==> src/rtl/clock_seq_pkg.sv <==
// Shared types and widths for the clock_scale step sequencer.
package clock_seq_pkg;

    localparam int unsigned SEQ_FACTOR_W = 11;
    localparam int unsigned SEQ_BEATS_W  = 4;
    localparam int unsigned SEQ_IDX_W    = 3;

    typedef enum logic [2:0] {
        IDLE = 3'd0,
        LOAD = 3'd1,
        PLAY = 3'd2,
        GAP  = 3'd3,
        NEXT = 3'd4
    } seq_state_t;

    typedef struct packed {
        logic [SEQ_FACTOR_W-1:0] factor;
        logic [SEQ_BEATS_W-1:0]  beats;
    } seq_entry_t;

endpackage

==> src/rtl/clock_scale_sequencer_beat_timer.sv <==
// Beat time base: counts 0..BEAT_DIV-1 while running, ticks on the last count.
module beat_timer #(
    parameter int unsigned BEAT_DIV = 1000
) (
    input  logic i_clk,
    input  logic i_rst,
    input  logic i_clr,
    input  logic i_run,
    output logic o_tick
);

    localparam int unsigned CNT_W = (BEAT_DIV > 1) ? $clog2(BEAT_DIV) : 1;
    localparam logic [CNT_W-1:0] LAST_CNT = CNT_W'(BEAT_DIV - 1);

    logic [CNT_W-1:0] r_count;

    // Beat counter; clear has priority so a new step or gap starts on a fresh beat.
    always_ff @(posedge i_clk) begin
        if (i_rst || i_clr) begin
            r_count <= '0;
        end else if (i_run) begin
            r_count <= (r_count == LAST_CNT) ? '0 : r_count + CNT_W'(1);
        end
    end

    assign o_tick = i_run && (r_count == LAST_CNT);

endmodule

==> src/rtl/clock_scale_sequencer.sv <==
// Step sequencer driving an external clock_scale divider from an 8-entry
// (factor, beats) table. Define CLOCK_SEQ_GAP_EN to insert one silent beat
// between consecutive steps.
module clock_scale_sequencer
    import clock_seq_pkg::*;
#(
    parameter int unsigned BEAT_DIV = 1000,
    parameter int unsigned STEPS    = 8
) (
    input  logic                    i_clk,
    input  logic                    i_rst,
    input  logic                    i_start,
    input  logic                    i_stop,
    input  logic                    i_loop,
    input  logic [SEQ_IDX_W-1:0]    i_last_step,
    input  logic                    i_wr_en,
    input  logic [SEQ_IDX_W-1:0]    i_wr_addr,
    input  logic [SEQ_FACTOR_W-1:0] i_wr_factor,
    input  logic [SEQ_BEATS_W-1:0]  i_wr_beats,
    output logic                    o_scaler_en,
    output logic                    o_scaler_rst,
    output logic [SEQ_FACTOR_W-1:0] o_scale_factor,
    output logic [SEQ_IDX_W-1:0]    o_step,
    output logic                    o_busy,
    output logic                    o_done
);

    seq_state_t              r_state;
    seq_state_t              w_next_state;
    seq_entry_t              r_table [STEPS];
    logic [SEQ_IDX_W-1:0]    r_step;
    logic [SEQ_IDX_W-1:0]    w_next_step;
    logic [SEQ_IDX_W-1:0]    r_last;
    logic [SEQ_BEATS_W-1:0]  r_beats;
    logic [SEQ_FACTOR_W-1:0] r_factor;
    logic                    r_fin;
    logic                    r_scaler_en;
    logic                    r_scaler_rst;
    logic                    r_busy;
    logic                    r_done;
    logic                    w_start_acc;
    logic                    w_fin;
    logic                    w_timer_clr;
    logic                    w_timer_run;
    logic                    w_tick;

    assign w_timer_run = (r_state == PLAY) || (r_state == GAP);

    beat_timer #(.BEAT_DIV(BEAT_DIV)) u_beat_timer (
        .i_clk  (i_clk),
        .i_rst  (i_rst),
        .i_clr  (w_timer_clr),
        .i_run  (w_timer_run),
        .o_tick (w_tick)
    );

    // Table is plain storage: no reset, writes locked out during playback.
    always_ff @(posedge i_clk) begin
        if (i_wr_en && !r_busy) begin
            r_table[i_wr_addr] <= '{factor: i_wr_factor, beats: i_wr_beats};
        end
    end

    // Next-state, next-step and beat-timer control; stop overrides everything.
    always_comb begin
        w_next_state = r_state;
        w_next_step  = r_step;
        w_start_acc  = 1'b0;
        w_timer_clr  = 1'b0;
        // Sequence ends after this step when it is the last one and loop is low.
        w_fin        = (r_step == r_last) && !i_loop;
        if (i_stop) begin
            w_next_state = IDLE;
        end else begin
            case (r_state)
                IDLE: begin
                    if (i_start) begin
                        w_next_state = LOAD;
                        w_next_step  = '0;
                        w_start_acc  = 1'b1;
                    end
                end
                LOAD: begin
                    w_timer_clr  = 1'b1;
                    w_next_state = (r_beats == '0) ? NEXT : PLAY;
                end
                PLAY: begin
                    if (w_tick && (r_beats == SEQ_BEATS_W'(1))) begin
`ifdef CLOCK_SEQ_GAP_EN
                        w_next_state = GAP;
                        w_timer_clr  = 1'b1;
`else
                        w_next_state = NEXT;
`endif
                    end
                end
`ifdef CLOCK_SEQ_GAP_EN
                GAP: begin
                    if (w_tick) begin
                        w_next_state = NEXT;
                    end
                end
`endif
                NEXT: begin
                    if (r_fin) begin
                        w_next_state = IDLE;
                    end else begin
                        w_next_state = LOAD;
                        w_next_step  = (r_step == r_last) ? '0 : r_step + SEQ_IDX_W'(1);
                    end
                end
                default: begin
                    w_next_state = IDLE;
                end
            endcase
        end
    end

    // State and registered outputs, decoded from the next state so they line up with it.
    always_ff @(posedge i_clk) begin
        if (i_rst) begin
            r_state      <= IDLE;
            r_step       <= '0;
            r_last       <= '0;
            r_beats      <= '0;
            r_factor     <= '0;
            r_fin        <= 1'b0;
            r_scaler_en  <= 1'b0;
            r_scaler_rst <= 1'b0;
            r_busy       <= 1'b0;
            r_done       <= 1'b0;
        end else begin
            r_state <= w_next_state;
            r_step  <= w_next_step;
            if (w_start_acc) begin
                r_last <= i_last_step;
            end
            if (w_next_state == LOAD) begin
                r_factor <= r_table[w_next_step].factor;
                r_beats  <= r_table[w_next_step].beats;
            end else if ((r_state == PLAY) && w_tick) begin
                r_beats <= r_beats - SEQ_BEATS_W'(1);
            end
            if ((w_next_state == NEXT) && (r_state != NEXT)) begin
                r_fin <= w_fin;
            end
            r_scaler_en  <= (w_next_state == LOAD) || (w_next_state == PLAY);
            r_scaler_rst <= (w_next_state == LOAD);
            r_busy       <= (w_next_state != IDLE);
            r_done       <= (w_next_state == NEXT) && (r_state != NEXT) && w_fin;
        end
    end

    assign o_scaler_en    = r_scaler_en;
    assign o_scaler_rst   = r_scaler_rst;
    assign o_scale_factor = r_factor;
    assign o_step         = r_step;
    assign o_busy         = r_busy;
    assign o_done         = r_done;

endmodule

==> config.mk <==
export PLATFORM = ihp-sg13g2
export DESIGN_NAME = clock_scale_sequencer
export DESIGN_NICKNAME = d
export VERILOG_FILES = /design/src/rtl/clock_seq_pkg.sv /design/src/rtl/clock_scale_sequencer_beat_timer.sv /design/src/rtl/clock_scale_sequencer.sv
export SDC_FILE = /design/constraint.sdc
export NUM_CORES = 1
export LEC_CHECK = 0
export ABC_CLOCK_PERIOD_IN_PS = 2250
export BUFFER_PORTS_ARGS = -buffer_cell sg13g2_buf_2
export CORE_MARGIN = 18
export CORE_UTILIZATION = 30
export CTS_CLUSTER_DIAMETER = 30
export DETAILED_ROUTE_END_ITERATION = 16
export MAX_ROUTING_LAYER = Metal4
export PLACE_DENSITY = 0.48
export SETUP_SLACK_MARGIN = 0.5
export SLEW_MARGIN = 20
export SYNTH_ARGS = -nofsm -noshare
export SYNTH_HDL_FRONTEND = slang
export SYNTH_SLANG_ARGS = --single-unit
==> constraint.sdc <==
create_clock -name i_clk -period 2.25 [get_ports i_clk]
set_input_delay 0.225 -clock i_clk [delete_from_list [all_inputs] [get_ports i_clk]]
set_output_delay 0.225 -clock i_clk [all_outputs]
set_load 0.02 [all_outputs]
==> out/metrics.yaml, run 1 <==
clock_tree:
  htreeDepth: 5
  insertion_delay_ns: 0.38
  clk_pin_slew_ns: 0.03
  cts-root-buf: "buf_8"
  cts_tree: "built"
  numCtsBuffers: 49
  clkSinkCount: 158
  clk_path_buf_depth: 3
worst_hold_path:
  hold_class: "in2reg"
  hold_end: "r_table[1][1]$_DFFE_PP_"
  hp-start: "i_wr_beats[1]"
  holdPathStages: 3
synthesis:
  synth-simple-area-share_pct: 10.58
  ys_ff_latch: 158
  synthTopCellsByArea: "dfrbpq_1, mux2_1, mux4_1"
  synth.avg_cell_area_um2: 22.98
  ys_seq_area_share_pct: 55.58
  yosysMostFrequentCell: "mux2_1"
  muxShareOfSynthArea_pct: 25.85
  syn_area_mm2: 0.01393
  synthTopCellsByCount: "mux2_1, dfrbpq_1, nor2_1, buf_1, nand2_1"
  ys.flop_type: "dfrbpq_1"
  synth_cell_types: 33
  syn_inst: 606
  yosysWarnings: 1
  synth.largest_area_cell: "dfrbpq_1"
  synth_comb_area_leader: "multiplexers"
  synth_xor_area_share_pct: 1.355
  post-synth-top-area-fraction_pct: 55.58
  synth-compound-area-share_pct: 2.135
pwr:
  power_density_mw_per_mm2: 489.9
  p_leak_nw: 1870
  p_total_w: 0.008491
  peakVddDrop_mv: 7.075
timing:
  slew_violations: 0
  fin_crit_sh_pct: 74.72
  fin_crit_ns: 1.681
  fmax_mhz: 594.8
  rsz0062_at_grt: "yes"
  clock_skew_ns: 0.03142
  setup_viol: 0
  finalSetupTns_ns: 0
  fanout_violations: 1
  maxSlewHeadroom_pct: 84.39
  worst_pin_slew_ns: 0.3913
  hold_violations: 0
worst_setup_path:
  end_kind: "flip-flop"
  startpoint_type: "flip-flop"
  worst-path-max-fanout: 6
  ff2ff_setup_slack_ns: 0.57
  worstReg2RegStart: "o_step[0]$_SDFF_PP0_"
  required_ns: 2.51
  reg2regPathDepth: 9
  reg2reg_to: "r_beats[3]$_SDFFE_PP0P_"
  arrival_ns: 1.95
  worstSetupPathType: "reg2reg"
layout:
  drive_gt1_share_pct: 16.19
  fillCellCount: 2806
  final_util_pct: 38.07
  finalNonFillerCells: 883
  area_delta_synth_final_pct: 24.44
  nets: 910
  antennaDiodeCount: 0
route:
  vias: 4947
  wl_metal2_um: 14100
  wl_um: 26230
  route.metal3.wl_um: 11920
  via_per_inst: 5.602
  ant_nets: 0
  drc: 0
  dr.first_iter.drc_count: 212
  wire_per_inst_um: 29.70
  route.metal4.wl_um: 205
  drtPass1Iterations: 4
die:
  die_h_um: 251.5
  core_mm2: 0.04552
  dieArea_mm2: 0.06323
  die_x_um: 251.5
  io_pins: 45
  rows: 56
  initial_core_util_pct: 30.60
  nWellTaps: 0
global_route:
  use_metal4_pct: 0
  metal3_usage_pct: 9.244
  grt_pass1_vias: 5326
  grt-ovfl-total: 0
  grt_busiest_layer: "Metal2"
  antenna_found_initial: 0
  grt_max_degree: 17
  grt_first_pass_wirelength_um: 39130
  grt_usage_pct: 7.622
  use_metal2_pct: 13.20
place:
  port-buffer-count: 44
  gp_congestion: 0.5492
  dp.cells: 799
  place_hpwl_um: 19230
run:
  maxCapViolCount: 0
outcome:
  violations: "fanout limit"
  outcome: "complete, but fails checks"
==> worst max-delay path, cell delays in order (launching register included) <==
cell and delay, ns:
dfrbpq_2 0.21, xnor2_1 0.12, nand3_1 0.17, buf_1 0.10, a221oi_1 0.19, and2_2 0.23
buf_1 0.15, mux2_1 0.18, a22oi_1 0.10, a21o_1 0.12
==> metal layers <==
metal / part of all wire [%] / vias up
Metal4: 0.78 / 0
Metal2: 54 / 2238
Metal1: - / 2658
Metal5: 0 / -
Metal3: 45 / 51
==> metrics by stage <==
step	cell area, um^2	worst slack [ns]	hold WS, ns
2_1_floorplan	15070	0.6341	0.2793
4_1_cts	16950	0.4561	0.0007207
3_5_place_dp	15280	0.2573	0.2959
3_3_place_gp	15280	0.3149	0.2965
6_report	17330	0.5687	0.09601
5_1_grt	17330	0.3884	0.02237
==> state kept, by name, summed over array words and instances (netlist names) <==
name                  flops
o_busy                    1
o_step                    3
o_scaler_en               1
u_beat_timer.r_count     10
o_done                    1
r_beats                   4
r_table                 120
r_fin                     1
r_last                    3
o_scale_factor           11
r_state                   3
==> layout make-up <==
class / instances / area (um^2) / area share, %
multi-input combinational: 384 / 5590 / 32.26
tie: 158 / 1147 / 6.616
clock inverter: 2 / 10.89 / 0.06281
sequential: 158 / 7747 / 44.70
clock buffer: 49 / 1504 / 8.679
timing repair buffer: 122 / 1277 / 7.370
inverter: 10 / 54.43 / 0.3141
==> repair_timing <==
action / 4_1_cts / 5_1_grt
endpoints found under the setup margin: 15 / 21
pin swaps: 4 / 10
setup buffers: 11 / 15
hold buffers: 1 / 6
endpoints found under the hold margin: 1 / 5
resized for setup: 15 / 29
==> report_power, final <==
group | internal (W) | total (W) | switching [W]
sequential | 0.00449 | 0.00468 | 0.000184
clock | 0.00211 | 0.00306 | 0.000953
combinational | 0.000468 | 0.000749 | 0.000280
total | 0.00707 | 0.00849 | 0.00142
==> worst max path at each step <==
stage / start / to / slack (ns) / depth (start not counted)
3_5_place_dp: i_start / o_scale_factor[9]$_SDFFE_PP0P_ / 0.26 / 10
2_1_floorplan: o_step[0]$_SDFF_PP0_ / o_scale_factor[2]$_SDFFE_PP0P_ / 0.63 / 10
3_3_place_gp: i_start / o_scale_factor[9]$_SDFFE_PP0P_ / 0.31 / 10
5_1_grt: o_step[0]$_SDFF_PP0_ / o_scale_factor[6]$_SDFFE_PP0P_ / 0.39 / 9
4_1_cts: o_step[1]$_SDFF_PP0_ / o_scale_factor[10]$_SDFFE_PP0P_ / 0.46 / 9
6_report: o_step[0]$_SDFF_PP0_ / r_beats[3]$_SDFFE_PP0P_ / 0.57 / 9
==> layout by cell type, fill, tap and decap left out, types with 7 or more instances in the layout <==
master | Yosys | layout
tiehi | 1 | 158
nand2b_1 | 14 | 14
dlygate4sd3_1 | 0 | 7
a21oi_1 | 7 | 7
o21ai_1 | 12 | 12
inv_1 | 10 | 12
dfrbpq_1 | 158 | 154
buf_1 | 35 | 47
mux2_1 | 169 | 169
xnor2_1 | 8 | 8
buf_8 | 3 | 41
buf_16 | 2 | 18
nor3_2 | 14 | 15
nand2_1 | 23 | 22
nor3_1 | 8 | 7
nand3_1 | 8 | 8
buf_2 | 7 | 55
nor2_1 | 52 | 49
mux4_1 | 14 | 14
==> cell families (layout without fill, tap and decap cells) <==
logic type / count (synthesis) / in the layout
other: 1 / 158
XOR/XNOR: 13 / 13
flip-flops: 158 / 158
AO/OA/AOI/OAI: 29 / 29
AND/OR/NAND/NOR: 159 / 159
multiplexers: 183 / 183
buffers and inverters: 63 / 183
(Power assumes the default switching activity.)
==> run 2: changes to the inputs <==
--- a/config.mk
+++ b/config.mk
@@ -5,7 +5,8 @@
 export SDC_FILE = /design/constraint.sdc
 export NUM_CORES = 1
 export LEC_CHECK = 0
-export ABC_CLOCK_PERIOD_IN_PS = 2250
+export ABC_AREA = 1
+export ABC_CLOCK_PERIOD_IN_PS = 1590
 export BUFFER_PORTS_ARGS = -buffer_cell sg13g2_buf_2
 export CORE_MARGIN = 18
 export CORE_UTILIZATION = 30
==> constraint.sdc (replaced) <==
create_clock -name i_clk -period 1.59 [get_ports i_clk]
set_input_delay 0.159 -clock i_clk [delete_from_list [all_inputs] [get_ports i_clk]]
set_output_delay 0.159 -clock i_clk [all_outputs]
set_load 0.02 [all_outputs]
==> run 2 against run 1 <==
  * Sequential share of layout area decreased by 5.5 points
  * Fmax grew 4.7%
  * Routed wire length increased by 15%
  * Combinational power rose by 39%
  * Via count grew 37%
  * The flow finishes with violations (fanout limit, setup timing)
  * Largest cell class unchanged
  * Largest power group unchanged
==> out/metrics.yaml, run 2 <==
synthesis:
  synthTopCellsByCount: "dfrbpq_1, nand2_1, o21ai_1, nand3_1, a21oi_1"
  ys.flop_type: "dfrbpq_1"
  synthTopCellsByArea: "dfrbpq_1, o21ai_1, nand2_1"
  post-synth-top-area-fraction_pct: 55.06
  synth.largest_area_cell: "dfrbpq_1"
  syn_area_mm2: 0.01406
  synth.avg_cell_area_um2: 15.72
  syn_inst: 894
  synth_cell_types: 30
  ys_ff_latch: 158
  yosysMostFrequentCell: "dfrbpq_1"
  ys_seq_area_share_pct: 55.06
  yosysWarnings: 1
layout:
  area_delta_synth_final_pct: 40.89
  regMostFlops: "r_table"
  fillCellCount: 2837
  drive_gt1_share_pct: 23.49
  layout_commonest_cell: "tiehi"
  multi_input_area_mm2: 0.005659
  nets: 1300
  postLayoutCellArea_mm2: 0.01981
  final-seq-area_mm2: 0.007771
  largest_reg_flops: 120
  final_cell_mix: "tiehi, dfrbpq_1, nand2_1"
  final_util_pct: 42.56
  antennaDiodeCount: 0
worst_setup_path:
  startpoint_type: "flip-flop"
  worstSetupPathType: "reg2reg"
  end_kind: "flip-flop"
  required_ns: 1.84
  arrival_ns: 1.86
  worst-path-max-fanout: 3
die:
  nWellTaps: 0
  core_mm2: 0.04654
  dieArea_mm2: 0.06374
  initial_core_util_pct: 30.21
  die_h_um: 252.5
  die_x_um: 252.5
  io_pins: 45
  rows: 57
timing:
  fmax_mhz: 622.5
  fanout_violations: 1
  rsz0062_at_grt: "yes"
  fin_crit_sh_pct: 101.0
  fin_crit_ns: 1.606
  maxSlewHeadroom_pct: 90.05
  setup_viol: 2
  slew_violations: 0
  finalSetupTns_ns: -0.02023
  worst_pin_slew_ns: 0.2496
  holdWs_ns: 0.1142
  clock_skew_ns: 0.005630
  hold_violations: 0
  layout_setup_ws_ns: -0.01642
run:
  maxCapViolCount: 0
route:
  dr.first_iter.drc_count: 242
  drc: 0
  vias: 6770
  wl_um: 30200
  drtPass1Iterations: 4
  wire_per_inst_um: 23.73
  ant_nets: 0
  via_per_inst: 5.318
pwr:
  seq_power_share_pct: 54.8
  p_sw_w: 0.002092
  p_clk_share_pct: 36.5
  peakVddDrop_mv: 12.80
  switching_share_pct: 17.65
  power_density_mw_per_mm2: 598.5
  p_int_w: 0.009760
  power_frac_comb_pct: 8.7
  p_leak_nw: 1814
place:
  port-buffer-count: 44
  place_hpwl_um: 22340
  placed_cell_area_mm2: 0.01603
  pre_cts_ws_ns: 0.02449
  gp_congestion: 0.5815
clock_tree:
  clkSinkCount: 158
  htreeDepth: 5
  insertion_delay_ns: 0.37
  numCtsBuffers: 49
  clk_path_buf_depth: 3
  cts_tree: "built"
  clk_pin_slew_ns: 0.03
  cts-root-buf: "buf_8"
outcome:
  outcome: "complete, but fails checks"
  violations: "fanout limit, setup timing"
global_route:
  grt_pass1_vias: 6952
  grt_first_pass_wirelength_um: 45790
  grt-ovfl-total: 0
  antenna_found_initial: 0
  grt_max_degree: 17
  grt_usage_pct: 8.584
worst_hold_path:
  hold_class: "in2reg"
[run 2: cell types whose count changed after synthesis, sizes merged, moves of 5 or more]
| cell | previous run | this run |
|---|---|---|
| a21oi | 7 | 73 |
| inv | 10 | 69 |
| mux2 | 169 | 0 |
| mux4 | 14 | 0 |
| nand2 | 23 | 146 |
| nand2b | 14 | 62 |
| nand3 | 8 | 111 |
| nand4 | 6 | 0 |
| nor2 | 52 | 65 |
| nor3 | 22 | 13 |
| o21ai | 12 | 119 |
| or2 | 5 | 0 |
[run 2: final timing paths]
path,cells after the start,to,start,slack [ns]
setup / recovery,18,r_fin$_SDFFE_PP0P_,o_step[0]$_SDFF_PP0_,-0.02
hold / removal,3,r_table[3][3]$_DFFE_PP_,i_wr_beats[3],0.11
hold reg to reg,2,r_table[2][5]$_DFFE_PP_,r_table[2][5]$_DFFE_PP_,0.28
setup reg to reg,18,r_fin$_SDFFE_PP0P_,o_step[0]$_SDFF_PP0_,-0.02
[run 2: timing repair]
| action | CTS | global route |
|---|---|---|
| setup buffers | 35 | 31 |
| gates resized for setup | 44 | 183 |
| cloned | 0 | 0 |
| hold buffers | 17 | 0 |
| pin swaps | 17 | 59 |
| endpoints found under the hold margin | 25 | 0 |
| endpoints found under the setup margin | 128 | 121 |
[run 2: layout make-up]
cell class	count	area share, %
Timing Repair Buffer	224	16.68
Tie cell	158	5.790
Sequential cell	158	39.24
Clock buffer	49	7.594
Multi-Input combinational cell	613	28.57
Clock inverter	2	0.05497
Inverter	69	2.070
[run 2: power by group through the flow]
stage / sequential (W) / clock, W / combinational [W]
2_1_floorplan: 0.00645 / 0 / 0.000657
3_3_place_gp: 0.00652 / 0 / 0.000870
3_5_place_dp: 0.00652 / 0 / 0.000880
4_1_cts: 0.00648 / 0.00439 / 0.000947
5_1_grt: 0.00655 / 0.00456 / 0.00118
6_report: 0.00649 / 0.00432 / 0.00104
[run 2: cells by family after synthesis]
| group | after synthesis | share of synthesized area (%) |
|---|---|---|
| xor gates and xnor gates | 6 | 0.6195 |
| buffers and inverters | 122 | 7.266 |
| and+or+nand+nor | 411 | 24.21 |
| DFF | 158 | 55.06 |
| AOI/OAI and AO/OA | 196 | 12.79 |
| other | 1 | 0.05163 |
[run 2: stage by stage]
step	power, W	cells
6_report	0.01185	1273
4_1_cts	0.01182	1242
3_5_place_dp	0.007402	1139
2_1_floorplan	0.007110	1051
3_3_place_gp	0.007392	1139
5_1_grt	0.01229	1273
[run 2: per-layer routing]
layer	global-route usage, %	wire, um
Metal5	-	0
Metal2	15.09	16570
Metal3	10.20	13160
Metal4	0	476
[run 2: worst max-delay path: stages (launching register included)]
cell,delay [ns]
dfrbpq_2,0.19
xnor2_1,0.10
nand3_1,0.19
buf_1,0.11
buf_1,0.07
buf_1,0.06
buf_1,0.06
buf_1,0.06
buf_1,0.06
buf_1,0.06
buf_1,0.06
buf_1,0.07
buf_1,0.06
buf_1,0.06
buf_1,0.06
buf_1,0.07
nor2_2,0.05
nand2_2,0.06
nand2_1,0.04
